==> src/rtl/alu_pkg.sv <==
`default_nettype none
// ============================================================================
// Module   : alu_pkg
// Purpose  : Select codes, NZCV flag bit positions and requester id type
//            shared by the ALU arbiter and its clients.
// Revision : 1.0 - initial release
// ============================================================================
package alu_pkg;

    localparam logic [2:0] ALU_PASSB = 3'b000;
    localparam logic [2:0] ALU_ADD   = 3'b010;
    localparam logic [2:0] ALU_SUB   = 3'b011;
    localparam logic [2:0] ALU_AND   = 3'b100;
    localparam logic [2:0] ALU_OR    = 3'b101;
    localparam logic [2:0] ALU_XOR   = 3'b110;

    // Bit positions inside the {N,Z,C,V} flag register
    localparam int unsigned FLAG_N = 3;
    localparam int unsigned FLAG_Z = 2;
    localparam int unsigned FLAG_C = 1;
    localparam int unsigned FLAG_V = 0;

    // 0 = execute stage, 1 = address/branch-offset unit
    typedef logic req_id_t;

endpackage
`default_nettype wire

==> src/rtl/alu_share_arbiter_if.sv <==
`default_nettype none
// ============================================================================
// Module   : alu_share_arbiter_if
// Purpose  : Request/response bundle between the two ALU clients and the
//            shared-ALU arbiter.
// Revision : 1.0 - initial release
// ============================================================================
interface alu_share_arbiter_if #(
    parameter int unsigned WIDTH = 64,
    parameter int unsigned SELW  = 3
);

    logic [1:0]                  req_valid;
    logic [1:0]                  req_ready;
    logic [1:0][WIDTH-1:0]       req_a;
    logic [1:0][WIDTH-1:0]       req_b;
    logic [1:0][SELW-1:0]        req_sel;
    logic [1:0]                  req_setf;
    logic [1:0]                  rsp_valid;
    logic [1:0]                  rsp_ready;
    logic [1:0][WIDTH-1:0]       rsp_result;

    modport master (
        output req_valid, req_a, req_b, req_sel, req_setf, rsp_ready,
        input  req_ready, rsp_valid, rsp_result
    );

    modport slave (
        input  req_valid, req_a, req_b, req_sel, req_setf, rsp_ready,
        output req_ready, rsp_valid, rsp_result
    );

endinterface
`default_nettype wire

==> src/rtl/rr_arb2.sv <==
`default_nettype none
// ============================================================================
// Module   : rr_arb2
// Purpose  : Two-way round-robin arbiter; one-hot grant, remembers the last
//            winner so a tie goes to the other requester.
// Revision : 1.0 - initial release
// ============================================================================
module rr_arb2
    import alu_pkg::*;
(
    input  wire logic       clk,
    input  wire logic       rst,
    input  wire logic [1:0] i_eligible,
    output logic      [1:0] o_grant,
    output req_id_t         o_grant_id
);

    req_id_t r_last_grant;

    always_comb begin
        o_grant = 2'b00;
        unique case (i_eligible)
            2'b01:   o_grant = 2'b01;
            2'b10:   o_grant = 2'b10;
            2'b11:   o_grant = (r_last_grant == 1'b1) ? 2'b01 : 2'b10;
            default: o_grant = 2'b00;
        endcase
        o_grant_id = o_grant[1];
    end

    // Starts at 1 so requester 0 wins the first tie after reset
    always_ff @(posedge clk) begin
        if (rst) begin
            r_last_grant <= 1'b1;
        end else if (|o_grant) begin
            r_last_grant <= o_grant[1];
        end
    end

endmodule
`default_nettype wire

==> src/rtl/alu_share_arbiter.sv <==
`default_nettype none
// ============================================================================
// Module   : alu_share_arbiter
// Purpose  : Shares one combinational ALU between two requesters, registers
//            each result into a per-requester slot and owns the NZCV flags.
// Revision : 1.0 - initial release
// ============================================================================
module alu_share_arbiter
    import alu_pkg::*;
#(
    parameter int unsigned WIDTH = 64,
    parameter int unsigned SELW  = 3
) (
    input  wire logic              clk,
    input  wire logic              reset,
    alu_share_arbiter_if.slave     bus,
    output logic      [WIDTH-1:0]  alu_a,
    output logic      [WIDTH-1:0]  alu_b,
    output logic      [SELW-1:0]   alu_sel,
    input  wire logic [WIDTH-1:0]  alu_result,
    input  wire logic              alu_n,
    input  wire logic              alu_z,
    input  wire logic              alu_v,
    input  wire logic              alu_c,
    output logic      [3:0]        flags
);

    logic [1:0]            w_eligible;
    logic [1:0]            w_grant;
    req_id_t               w_grant_id;
    logic [3:0]            w_flags_new;
    logic [1:0]            r_rsp_valid;
    logic [1:0][WIDTH-1:0] r_rsp_result;
    logic [3:0]            r_flags;

    // A full slot can take a new result in the same cycle it is drained;
    // nothing is accepted while reset is held so no request leaks through it.
    assign w_eligible = {2{~reset}} & bus.req_valid & (~r_rsp_valid | bus.rsp_ready);

    rr_arb2 u_arb (
        .clk        (clk),
        .rst        (reset),
        .i_eligible (w_eligible),
        .o_grant    (w_grant),
        .o_grant_id (w_grant_id)
    );

    assign bus.req_ready = w_grant;

    // Grant id is 0 when idle, so requester 0 drives the ALU by default
    assign alu_a   = bus.req_a[w_grant_id];
    assign alu_b   = bus.req_b[w_grant_id];
    assign alu_sel = bus.req_sel[w_grant_id];

    always_comb begin
        w_flags_new         = 4'b0000;
        w_flags_new[FLAG_N] = alu_n;
        w_flags_new[FLAG_Z] = alu_z;
        w_flags_new[FLAG_C] = alu_c;
        w_flags_new[FLAG_V] = alu_v;
    end

    always_ff @(posedge clk) begin
        if (reset) begin
            r_rsp_valid  <= '0;
            r_rsp_result <= '0;
        end else begin
            for (int i = 0; i < 2; i++) begin
                if (w_grant[i]) begin
                    r_rsp_valid[i]  <= 1'b1;
                    r_rsp_result[i] <= alu_result;
                end else if (r_rsp_valid[i] && bus.rsp_ready[i]) begin
                    r_rsp_valid[i]  <= 1'b0;
                end
            end
        end
    end

    always_ff @(posedge clk) begin
        if (reset) begin
            r_flags <= 4'b0000;
        end else if ((|w_grant) && bus.req_setf[w_grant_id]) begin
            r_flags <= w_flags_new;
        end
    end

    assign bus.rsp_valid  = r_rsp_valid;
    assign bus.rsp_result = r_rsp_result;
    assign flags          = r_flags;

endmodule
`default_nettype wire

==> src/flat_wrapper.sv <==
// flat-port wrapper written by rule: the top's interface ports become plain ports
module alu_share_arbiter_flat import alu_pkg::*;
#(
    parameter int unsigned WIDTH = 64,
    parameter int unsigned SELW  = 3
)
  (clk, reset, alu_a, alu_b, alu_sel, alu_result, alu_n, alu_z, alu_v, alu_c, flags, bus_req_valid, bus_req_a, bus_req_b, bus_req_sel, bus_req_setf, bus_rsp_ready, bus_req_ready, bus_rsp_valid, bus_rsp_result);
  alu_share_arbiter_if #(.WIDTH(WIDTH), .SELW(SELW)) bus_i ();
  input  wire logic clk;
  input  wire logic reset;
  output logic      [WIDTH-1:0] alu_a;
  output logic      [WIDTH-1:0] alu_b;
  output logic      [SELW-1:0] alu_sel;
  input  wire logic [WIDTH-1:0] alu_result;
  input  wire logic alu_n;
  input  wire logic alu_z;
  input  wire logic alu_v;
  input  wire logic alu_c;
  output logic      [3:0] flags;
  input wire logic [$bits(bus_i.req_valid)-1:0] bus_req_valid;
  input wire logic [$bits(bus_i.req_a)-1:0] bus_req_a;
  input wire logic [$bits(bus_i.req_b)-1:0] bus_req_b;
  input wire logic [$bits(bus_i.req_sel)-1:0] bus_req_sel;
  input wire logic [$bits(bus_i.req_setf)-1:0] bus_req_setf;
  input wire logic [$bits(bus_i.rsp_ready)-1:0] bus_rsp_ready;
  output wire logic [$bits(bus_i.req_ready)-1:0] bus_req_ready;
  output wire logic [$bits(bus_i.rsp_valid)-1:0] bus_rsp_valid;
  output wire logic [$bits(bus_i.rsp_result)-1:0] bus_rsp_result;
  assign bus_i.req_valid = bus_req_valid;
  assign bus_i.req_a = bus_req_a;
  assign bus_i.req_b = bus_req_b;
  assign bus_i.req_sel = bus_req_sel;
  assign bus_i.req_setf = bus_req_setf;
  assign bus_i.rsp_ready = bus_rsp_ready;
  assign bus_req_ready = bus_i.req_ready;
  assign bus_rsp_valid = bus_i.rsp_valid;
  assign bus_rsp_result = bus_i.rsp_result;
  alu_share_arbiter #(.WIDTH(WIDTH), .SELW(SELW)) u_core (.clk(clk), .reset(reset), .bus(bus_i), .alu_a(alu_a), .alu_b(alu_b), .alu_sel(alu_sel), .alu_result(alu_result), .alu_n(alu_n), .alu_z(alu_z), .alu_v(alu_v), .alu_c(alu_c), .flags(flags));
endmodule
==> config.mk <==
export PLATFORM = ihp-sg13g2
export DESIGN_NAME = alu_share_arbiter_flat
export DESIGN_NICKNAME = d
export VERILOG_FILES = /design/src/rtl/alu_pkg.sv /design/src/rtl/alu_share_arbiter_if.sv /design/src/rtl/rr_arb2.sv /design/src/rtl/alu_share_arbiter.sv /design/src/flat_wrapper.sv
export SDC_FILE = /design/constraint.sdc
export NUM_CORES = 1
export LEC_CHECK = 0
export ABC_AREA = 1
export BUFFER_PORTS_ARGS = -buffer_cell sg13g2_buf_2
export CAP_MARGIN = 10
export CORE_MARGIN = 24
export CORE_UTILIZATION = 43
export CTS_CLUSTER_SIZE = 7
export DETAILED_ROUTE_END_ITERATION = 12
export PLACE_DENSITY = 0.84
export SYNTH_ARGS = -nofsm -noshare
export SYNTH_HDL_FRONTEND = slang
export SYNTH_HIERARCHICAL = 1
export SYNTH_SLANG_ARGS = --single-unit
==> constraint.sdc <==
create_clock -name clk -period 1.8 [get_ports clk]
set_clock_uncertainty 0.05 [all_clocks]
set_input_delay 0.27 -clock clk [delete_from_list [all_inputs] [get_ports clk]]
set_output_delay 0.27 -clock clk [all_outputs]
set_load 0.01 [all_outputs]
Word level (Yosys, flattened, before mapping). Cells that the tools add are included.

Register bits after elaboration: 135. Word-level logic and storage cells: 35. Bits of input ports: 338.

Bitwise operators: 5. Muxes and demuxes: 14. Reduce and logical (&&, ||, !) cells: 6. Equality and inequality tests: 3. Order comparisons: 1.

Operators with widths (number): $mux 64 (4); $mux 1 (6); $mux 3 (2); $pmux 2 s3 (1); $and 2x2->2 (2); $eq 2x2->1 const B (2); $reduce_bool 2->1 (2); $logic_and 1x1->1 (3); $eq 2x1->1 const B (1); $lt 1x2->1 const B (1); $mux 2 (1); $not 2->2 (1); $or 2x2->2 (1); $reduce_or 2->1 (1); $not 1->1 (1).

Logic depth before layout (Yosys ltp). Gate-level depths: netlist (run 1).

Word-level depth: 8. Depth in mapped cells: 13.

Modules after synthesis. The synthesis (run 1) kept the hierarchy.

By module, submodules not included: alu_share_arbiter (area each 12963.9 sq um, cells an instance 682, times used 1, seq. area each 6564.5 sq um); rr_arb2 (area each 137.9 sq um, cells an instance 12, times used 1, seq. area each 49.0 sq um).

Least setup slack after synthesis (run 1). Ideal clock, no wire load.

Path kind: input -> output. Start: input port reset. End: output port alu_a[37]. Arrival time: 1.249 ns. Stages on the path: 10. Required time: 1.480 ns. Slack: 0.231 ns. Path through: inv_4 buf_8 buf_4 and3_1 inv_1 a21oi_1 buf_8 buf_8 buf_8 mux2_1.

Word-level cells in the longest chain between the ends: 7. Elaborated cells between the ends (all ways): 9.

RTL lines: start, declared (line flat_wrapper.sv:10) `input wire logic reset;`; $not 1->1 * (line alu_share_arbiter.sv:38) `assign w_eligible = {2{~reset}} & bus.req_valid & (~r_rsp_valid | bus.rsp_ready);`; $and 2x2->2 * (2 in series) (line alu_share_arbiter.sv:38); named net u_core.w_eligible[1] (line alu_share_arbiter.sv:28) `logic [1:0] w_eligible;`; $eq 2x2->1 / $eq 2x1->1 (equally long branches) (line rr_arb2.sv:22) `unique case (i_eligible)`; $pmux 2 s3 * (line rr_arb2.sv:22); named net u_core.w_grant_id (line alu_share_arbiter.sv:30) `req_id_t w_grant_id;`; $mux 64 (implied by the code) * (2 in series) (line alu_share_arbiter.sv:51) `assign alu_a = bus.req_a[w_grant_id];`; end, declared (line flat_wrapper.sv:11) `output logic [WIDTH-1:0] alu_a;`.

Mark *: on every way through the listed nets, which the timed path passes. The rest lies on a longest branch. The select of a mux whose other input is x is not followed.

Worst setup path after layout (run 1).
Start: register u_core.r_rsp_valid[1], in the netlist u_core/bus.rsp_valid[1]. End: output port alu_b[5].

Word-level cells in the longest chain between the ends: 7. Elaborated cells between the ends (all ways): 9.

RTL lines: start, declared (line alu_share_arbiter.sv:32) `logic [1:0] r_rsp_valid;`; start signal, assigned (line alu_share_arbiter.sv:65) `r_rsp_valid <= '0;`; start signal, assigned by index (line alu_share_arbiter.sv:70) `r_rsp_valid[i] <= 1'b1;`; start signal, assigned by index (line alu_share_arbiter.sv:73) `r_rsp_valid[i] <= 1'b0;`; $not 2->2 * (line alu_share_arbiter.sv:38); $or 2x2->2 * (line alu_share_arbiter.sv:38); $and 2x2->2 * (line alu_share_arbiter.sv:38); named net u_core.w_eligible[1] (line alu_share_arbiter.sv:28); $eq 2x2->1 / $eq 2x1->1 (equally long branches) (line rr_arb2.sv:22); $pmux 2 s3 * (line rr_arb2.sv:22); $mux 64 (implied by the code) * (2 in series) (line alu_share_arbiter.sv:52) `assign alu_b = bus.req_b[w_grant_id];`; end, declared (line flat_wrapper.sv:12) `output logic [WIDTH-1:0] alu_b;`.

Marks and branches as above.

==> metrics.md, run 1 <==
| Metric | Value |
|---|---|
| Sink Count | 135 |
| Highest metal used | Metal5 |
| Simple-Gate Fraction of Synth Area | ~2.3% |
| Peak supply drop | approximately 0.0074 V |
| Final-report max-slew violation count | 0 |
| Die width | 222.6 um |
| HP Class | in -> reg |
| First-pass GRT wire length | approximately 76000 um |
| Die Area | between 0.04 and 0.05 mm2 |
| Total number of vias | ~8500 |
| Setup TNS | -711.6 ps |
| Leakage power total | about 710 nW |
| Maximum root-to-sink buffer count | 3 |
| GPL Wtd Cong | between 0.8 and 0.9 |
| Final setup vio count | 48 |
| Hold Fails Final Rpt | 0 |
| Worst setup SP type | register |
| Num rows | 45 |
| Initial antenna violation count | 0 |
| R2r setup slk | ~120 ps |
| P&R area growth vs syn | 65.46% |
| Pin count of the biggest net entering global routing | 17 |
| Clock period minus worst slack | between 1500 and 2000 ps |
| Via density | between 5 and 6 |
| CP endpoint kind | primary output |
| # Taps | 0 |
| Netlist Area Pre-Place | between 0.01 and 0.015 mm2 |
| RSZ-0062 raised after global routing | true |
| Most frequent cells in the layout | 610 x buf_2, 135 x tiehi, 134 x dfrbpq_1, 131 x a21oi_1, 129 x mux2_1 |
| Outcome | finished, violations left |
| CTS Buf Count | a little under 50 |
| HPWL after detailed placement | 50120 um |
| DRC | 0 |
| Routed wl Metal4 | around 5000 um |
| Initial Utilization | between 40% and 50% |
| Worst-skew pair later-pin latency | about 360 ps |
| Vias in the first global route | approximately 8200 |
| TritonRoute pass-1 iters | 4 |
| Max Clock Freq | about 0.54 GHz |
| Nets@finish | 1883 |
| CP max FO | 8 |
| Share of layout cells above drive strength 1 | between 40% and 50% |
| XOR/XNOR Fraction of Synth Area | 0% |
| Commonest non-fill, non-tap cell in the layout | buf_2 |
| Post-synthesis cell type count | 19 |
| Max Cap Viol | 0 |
| PortBufs | around 600 |
| Synth warn | 5 |
| Compound-Gate Fraction of Synth Area | around 18% |
| Top FF cell, synth | dfrbpq_1 |
| Multi-input gate area | about 0.0051 mm2 |
| Failing checks | max-fanout violations, negative setup slack |
| Mux cell area share after synthesis | a little under a fifth |
| Tightest Pin Transition | between 200 and 250 ps |
| Htree depth | 5 |
| Routed wl Metal3 | 24400 um |
| Post-synthesis sequential area ratio | 50.48% |
| Largest family of logic cells by synthesized area | multiplexers |
| Total GRT Usage | between 10 and 15% |
| Total power | ~0.0096 W |
| Max-fanout violation count | 1 |
| Final wirelength | a little under 60000 um |
| Remaining global-route overflow | 0 |
| Final WS setup | -45.30 ps |
| Core outline area | slightly below 0.03 mm2 |
| DR WL/cell | approximately 38 um |
| Metal2 wire length | between 20000 and 30000 um |
| Layout fillers | approximately 1300 |
| Root buf cell | buf_8 |
| Final antenna-violating net count | 0 |
| Final period util | 102.5% |
| Slew HR | between 90% and 100% |
| Ports | around 610 |
| Power per cell area | between 400 and 500 mW/mm2 |
| DIE HEIGHT | ~220 um |
| Synth Instances | 694 |
| First DRT Iteration DRCs | between 500 and 600 |
| Crit path DAT | ~1500 ps |
| CTS tree | done |
| Antenna cells | 0 |
| Synthesis-stage register bit count | roughly 140 |
| Kind of critical path | reg -> out |
| Register Area | roughly 0.0066 mm2 |
| Clock slew at reported path FFs | ~20 ps |
| CP Data Required Time | 1480 ps |
| Post-Syn Area per Cell | between 15 and 20 um2 |
[stage by stage]
stage / utilization (%) / instances / setup slack [ps] / area, um2 / hold WS [ps]
finish: 73.14 / 1550 / -45.30 / 21680 / 26.77
global route: 73.14 / 1550 / -102.0 / 21680 / 0.3847
CTS: 71.86 / 1539 / -32.48 / 21300 / 8.395
detailed placement: 65.74 / 1475 / 3.519 / 19480 / 263.1
global placement: 65.74 / 1475 / 82.22 / 19480 / 259.6
floorplan: - / 827 / 230.6 / 14070 / 265.3
[layout make-up]
| class | count | area share, % |
|---|---|---|
| repair buffers | 727 | 32.49 |
| flip-flops and latches | 135 | 30.52 |
| multi-input cells | 419 | 23.30 |
| clock buffers | 49 | 6.938 |
| tie cells | 135 | 4.520 |
| inverters | 78 | 2.059 |
| clock inverters | 7 | 0.1758 |
[repair_timing]
| item | 4_1_cts | 5_1_grt |
|---|---|---|
| endpoints found under the hold margin | 0 | 7 |
| hold buffers | 0 | 7 |
| pin swaps | 1 | 2 |
| gates resized for setup | 33 | 23 |
| setup buffers | 8 | 4 |
| setup endpoints to repair | 115 | 114 |
[worst paths after layout]
| check | startpoint | endpoint | cells past startpoint |
|---|---|---|---|
| worst min register to register | u_core/bus.rsp_result[23]$_SDFFE_PP0P_ | u_core/bus.rsp_result[23]$_SDFFE_PP0P_ | 2 |
| worst min-delay path | reset | u_core/bus.rsp_valid[1]$_SDFFE_PP0P_ | 2 |
| worst max-delay path | u_core/bus.rsp_valid[1]$_SDFFE_PP0P_ | alu_b[5] | 10 |
| worst max register to register | u_core/bus.rsp_valid[1]$_SDFFE_PP0P_ | u_core/bus.rsp_result[79]$_SDFFE_PP0P_ | 11 |
[per-layer routing]
layer,vias up,global-route usage (%)
Metal5,-,0.1564
Metal4,16,3.077
Metal3,430,20.67
Metal2,4002,36.28
Metal1,4074,-
[cells in the mapped netlist, types with 2 or more instances]
| cell type | n | area (um2) |
|---|---|---|
| dfrbpq_1 | 135 | 6613 |
| a21oi_1 | 132 | 1198 |
| mux2_1 | 131 | 2377 |
| o21ai_1 | 128 | 1161 |
| inv_1 | 72 | 391.9 |
| buf_8 | 28 | 660.4 |
| buf_2 | 23 | 208.7 |
| buf_4 | 8 | 116.1 |
| nand2_2 | 7 | 76.20 |
| nand3_1 | 5 | 45.36 |
| inv_2 | 4 | 29.03 |
| nand2_1 | 4 | 29.03 |
| nand2b_2 | 4 | 58.06 |
| nor2b_2 | 4 | 50.80 |
| and3_1 | 2 | 25.40 |
| inv_4 | 2 | 21.77 |
| nor2b_1 | 2 | 18.14 |
| tiehi | 2 | 14.52 |
[worst max-delay path: stages, from the launching register on]
cell and delay, ps:
dfrbpq_2 180, nor2b_2 80, inv_2 30, and3_1 150
inv_2 40, a21oi_2 90, buf_8 130, buf_16 90
buf_2 80, mux2_1 190, buf_2 110
[logic make-up (layout without fill, tap and decap cells)]
group,after synthesis,in the layout
compound gates,260,260
buf+inv,138,861
flops,135,135
mux,131,131
other cells,2,135
simple gates,28,28
[where the power goes]
group | switching [W] | total [W] | internal [W]
clock | 0.00110 | 0.00374 | 0.00264
sequential | 0.0000777 | 0.00439 | 0.00431
combinational | 0.000705 | 0.00146 | 0.000755
[flip-flops by register name, summed over array words and instances, names as in the netlist]
name,flops
u_core/bus.rsp_result,128
u_core/flags,4
u_core/bus.rsp_valid,2
u_core/u_arb/r_last_grant,1
Power figures use the tool's default switching activity.
==> inputs of run 2 (changes only) <==
RECOVER_POWER = 100   (was default)
==> metrics.md, run 2 (synthesis gave the netlist of run 1 again) <==
| Metric | Value |
|---|---|
| Multi-input gate area | 0.005048 mm2 (about the same) |
| Total power | 0.009597 W (about the same) |
| Nets@finish | 1883 (unchanged) |
| HP Class | in -> reg |
| Root buf cell | buf_8 |
| CTS Buf Count | 49 (unchanged) |
| Sink Count | 135 (unchanged) |
| Finished Layout Cells | 1550 (unchanged) |
| Design area | 0.02167 mm2 (about the same) |
| Maximum root-to-sink buffer count | 3 (unchanged) |
| Most frequent cells in the layout | 608 x buf_2, 135 x tiehi, 134 x dfrbpq_1, 131 x a21oi_1, 129 x mux2_1 |
| Outcome | finished, violations left |
| Post-Place Cell Area | 0.01948 mm2 (unchanged) |
| Worst-skew pair later-pin latency | 360 ps (about the same) |
| Htree depth | 5 (unchanged) |
| DR WL/cell | 37.82 um (about the same) |
| P&R area growth vs syn | 65.41% (about the same) |
| Failing checks | max-fanout violations, negative setup slack |
| Kind of critical path | reg -> out |
| Routed wl Metal3 | 24370 um (about the same) |
| Max Cap Viol | 0 (unchanged) |
| Initial Utilization | 44.21% (unchanged) |
| Hold Fails Final Rpt | 0 (unchanged) |
| Die width | 222.6 um (unchanged) |
| Clock slew at reported path FFs | 20 ps (about the same) |
| CTS tree | done |
| First-pass GRT wire length | 75560 um (unchanged) |
| HPWL after detailed placement | 50120 um (unchanged) |
| Antenna cells | 0 (unchanged) |
| Total GRT Usage | 14.53% (unchanged) |
| CP Data Required Time | 1480 ps (about the same) |
| RSZ-0062 raised after global routing | true |
| Power per cell area | 442.9 mW/mm2 (about the same) |
| Die Area | 0.04953 mm2 (unchanged) |
| Initial antenna violation count | 0 (unchanged) |
| # Taps | 0 (unchanged) |
| Register Area | 0.006615 mm2 (unchanged) |
| Final setup vio count | 36 (-25%) |
| Num rows | 45 (unchanged) |
| Ports | 605 (unchanged) |
| Final period util | 102.2% (-0.32 points) |
| Peak supply drop | 0.007399 V (about the same) |
| GPL Wtd Cong | 0.8038 (unchanged) |
| Max Clock Freq | 0.5436 GHz (+0.32%) |
| Layout fillers | 1284 (+0.23%) |
| Worst setup SP type | register |
| First DRT Iteration DRCs | 569 (+0.89%) |
| Remaining global-route overflow | 0 (unchanged) |
| Max reg flops | 128 (unchanged) |
| Final wirelength | 58630 um (about the same) |
| Final-report max-slew violation count | 0 (unchanged) |
| Final WS setup | -39.46 ps (+5.843 ps) |
| Vias in the first global route | 8203 (unchanged) |
| Routed wl Metal4 | 5167 um (+0.25%) |
| Setup TNS | -448.3 ps (+263.3 ps) |
| Leakage power total | 706.8 nW (about the same) |
| DIE HEIGHT | 222.6 um (unchanged) |
| CP endpoint kind | primary output |
| TritonRoute pass-1 iters | 4 (unchanged) |
| CP max FO | 8 (unchanged) |
| Clock period minus worst slack | 1839 ps (-5.843 ps) |
| Max-fanout violation count | 1 (unchanged) |
| Core outline area | 0.02964 mm2 (unchanged) |
| Via density | 5.496 (about the same) |
| Share of layout cells above drive strength 1 | 46.13% (-0.19 points) |
| Crit path DAT | 1520 ps (about the same) |
| Placed cells | 1475 (unchanged) |
| Metal2 wire length | 28880 um (about the same) |
| PortBufs | 604 (unchanged) |
| Final antenna-violating net count | 0 (unchanged) |
| Tightest Pin Transition | 209.1 ps (+2.053 ps) |
| Commonest non-fill, non-tap cell in the layout | buf_2 |
| DRC | 0 (unchanged) |
| Final Core Density | 73.12% (about the same) |
| Slew HR | 91.66% (about the same) |
| Pin count of the biggest net entering global routing | 17 (unchanged) |
| Total number of vias | 8519 (-0.035%) |
==> run 2: repair_timing <==
item	in CTS	in global routing
hold buffers	0	7
setup buffers	8	4
pin swaps	1	2
setup endpoints to repair	115	114
gates resized for setup	33	23
endpoints found under the hold margin	0	7
cloned	0	0
==> run 2: path summary, 6_finish.rpt <==
path                                          startpoint                                      to  slack [ps]  depth (start not counted)
hold reg to reg   u_core/bus.rsp_result[23]$_SDFFE_PP0P_  u_core/bus.rsp_result[23]$_SDFFE_PP0P_         270                          2
setup reg to reg    u_core/bus.rsp_valid[1]$_SDFFE_PP0P_  u_core/bus.rsp_result[79]$_SDFFE_PP0P_         120                         11
hold / removal                                     reset    u_core/bus.rsp_valid[1]$_SDFFE_PP0P_          30                          2
setup / recovery    u_core/bus.rsp_valid[1]$_SDFFE_PP0P_                                alu_b[5]         -40                         10
==> run 2: area by class of cell <==
cell class                 count  share of cell area, %
inverter                      78                  2.060
tie                          135                  4.521
clock inverter                 7                 0.1758
timing repair buffer         727                  32.48
sequential                   135                  30.53
clock buffer                  49                  6.941
multi-input combinational    419                  23.29
==> run 2: metal layers <==
layer,vias to the layer above,part of all wire (%),track usage [%]
Metal1,4073,-,-
Metal5,-,0.34,0.1564
Metal2,3992,49,36.28
Metal4,14,8.8,3.077
Metal3,440,42,20.67
==> run 2: worst max-delay path, cell delays in order (launching register included) <==
cell      delay (ps)
dfrbpq_2         180
nor2b_2           80
inv_2             30
and3_1           140
inv_2             40
a21oi_2           90
buf_8            130
buf_16            90
buf_2             80
mux2_1           190
buf_2            110
==> run 2: where the power goes <==
part / switching [W] / internal, W
Combinational: 0.000705 / 0.000754
Clock: 0.00110 / 0.00264
Sequential: 0.0000777 / 0.00431
==> run 2: metrics by stage <==
stage               setup slack [ps]  hold slack, ps
finish                        -39.46           26.52
floorplan                      230.6           265.3
detailed placement             3.519           263.1
CTS                           -32.48           8.395
global route                  -102.0          0.3847
global placement               82.22           259.6
==> inputs of run 3 (changes only) <==
SKIP_CTS_REPAIR_TIMING = 1   (was default)
==> metrics.md, run 3 (synthesis gave the netlist of run 1 again) <==
| Metric | Value |
|---|---|
| Register Area | 0.006615 mm2 (unchanged) |
| Critical Path Source | u_core/bus.rsp_valid[1]$_SDFFE_PP0P_ |
| Sink Count | 135 (unchanged) |
| HP Class | in -> reg |
| Via density | 5.512 (+0.29%) |
| Die Area | 0.04953 mm2 (unchanged) |
| Htree depth | 5 (unchanged) |
| Root buf cell | buf_8 |
| CP Data Required Time | 1480 ps (about the same) |
| Power per cell area | 444.3 mW/mm2 (+0.33%) |
| DIE HEIGHT | 222.6 um (unchanged) |
| Final WS setup | -12.63 ps (+26.83 ps) |
| P&R area growth vs syn | 64.63% |
| Maximum root-to-sink buffer count | 3 (unchanged) |
| Layout fillers | 1289 (+0.39%) |
| Final wirelength | 58560 um (-0.11%) |
| Vias in the first global route | 8085 (-1.4%) |
| Antenna cells | 0 (unchanged) |
| Max-fanout violation count | 1 (unchanged) |
| Most frequent cells in the layout | 608 x buf_2, 135 x tiehi, 134 x dfrbpq_1, 131 x a21oi_1, 130 x mux2_1 |
| Hold Fails Final Rpt | 0 (unchanged) |
| Peak supply drop | 0.007397 V (about the same) |
| First DRT Iteration DRCs | 546 (-4.0%) |
| Min-Delay Startpoint | reset |
| Reg2reg start | u_core/bus.rsp_valid[1]$_SDFFE_PP0P_ |
| Leakage power total | 711.0 nW (+0.58%) |
| Setup TNS | -33.95 ps (+414.3 ps) |
| Max reg flops | 128 (unchanged) |
| CP endpoint kind | primary output |
| Tightest Pin Transition | 209.5 ps (+0.4187 ps) |
| Max Cap Viol | 0 (unchanged) |
| Worst setup SP type | register |
| Num rows | 45 (unchanged) |
| Pin count of the biggest net entering global routing | 17 (unchanged) |
| Share of layout cells above drive strength 1 | 46.34% (+0.21 points) |
| Nets@finish | 1876 (-0.37%) |
| Die width | 222.6 um (unchanged) |
| Final setup vio count | 4 (-89%) |
| Final period util | 100.7% (-1.5 points) |
| DR WL/cell | 37.95 um (+0.34%) |
| RSZ-0062 raised after global routing | true |
| Multi-input gate area | 0.005049 mm2 (about the same) |
| Clock slew at reported path FFs | 30 ps (about the same) |
| Initial Utilization | 44.21% (unchanged) |
| Worst-skew pair later-pin latency | 360 ps (about the same) |
| Kind of critical path | reg -> out |
| Grt Metal4 use | 2.781% (-0.30 points) |
| Post-Place Cell Area | 0.01948 mm2 (unchanged) |
| Outcome | finished, violations left |
| CTS tree | done |
| Commonest non-fill, non-tap cell in the layout | buf_2 |
| Max Clock Freq | 0.5517 GHz (+1.5%) |
| Clock period minus worst slack | 1813 ps (-26.83 ps) |
| Total number of vias | 8505 (-0.16%) |
| Metal3 Use GR | 20.45% (-0.22 points) |
| Total GRT Usage | 14.30% (-0.23 points) |
| Design area | 0.02157 mm2 (-0.47%) |
| Slew HR | 91.64% (about the same) |
| TritonRoute pass-1 iters | 4 (unchanged) |
| Ports | 605 (unchanged) |
| HPWL after detailed placement | 50120 um (unchanged) |
| PortBufs | 604 (unchanged) |
| Worst hold margin | 27.96 ps (+1.445 ps) |
| Final antenna-violating net count | 0 (unchanged) |
| GPL Wtd Cong | 0.8038 (unchanged) |
| # Taps | 0 (unchanged) |
| Remaining global-route overflow | 0 (unchanged) |
| Most used routing layer | Metal2 |
| Final-report max-slew violation count | 0 (unchanged) |
| Crit path DAT | 1490 ps (-30 ps) |
| CP max FO | 8 (unchanged) |
| Core outline area | 0.02964 mm2 (unchanged) |
| DRC | 0 (unchanged) |
| Metal2 Resource Use GR | 35.80% (-0.48 points) |
| First-pass GRT wire length | 74360 um (-1.6%) |
| CTS Buf Count | 49 (unchanged) |
| Initial antenna violation count | 0 (unchanged) |
| Failing checks | max-fanout violations, negative setup slack |
[run 3: area by class of cell]
type	count	share of cell area, %
multi-input combinational	419	23.41
clock buffer	49	6.973
inverter	78	2.069
tie	135	4.542
sequential	135	30.67
clock inverter	7	0.1766
timing repair buffer	720	32.16
[run 3: power by group]
part | switching, W | total (W) | internal, W
clock network | 0.00110 | 0.00374 | 0.00264
registers | 0.0000776 | 0.00439 | 0.00431
logic | 0.000705 | 0.00145 | 0.000746
total | 0.00188 | 0.00958 | 0.00770
[run 3: stage by stage]
step                std cells  power [W]  util [%]  worst slack [ps]
floorplan                 827   0.005043         -             230.6
global placement         1475   0.005728     65.74             82.22
detailed placement       1475   0.005766     65.74             3.519
CTS                      1531   0.009510     70.94            -220.7
global route             1543   0.009848     72.78            -93.73
finish                   1543   0.009584     72.78            -12.63
[run 3: routing by layer]
layer / wire length, um / share of wire [%] / vias to the layer above
Metal1: - / - / 4063
Metal2: 28640 / 49 / 3967
Metal3: 24440 / 42 / 461
Metal4: 5281 / 9.0 / 14
Metal5: 202 / 0.34 / -
[run 3: path summary, 6_finish.rpt]
check	cells past startpoint	slack (ps)	end
setup / recovery	10	-10	alu_a[54]
hold / removal	2	30	u_core/bus.rsp_valid[0]$_SDFFE_PP0P_
setup reg to reg	11	140	u_core/bus.rsp_result[79]$_SDFFE_PP0P_
hold reg to reg	2	270	u_core/bus.rsp_result[23]$_SDFFE_PP0P_
[run 3: critical path: stages, from the launching register on]
cell and delay (ps):
dfrbpq_2 180, nor2b_2 80, inv_2 30, and3_1 120, inv_2 40, a21oi_2 90
buf_8 120, buf_8 100, buf_8 90, mux2_1 180, buf_2 110
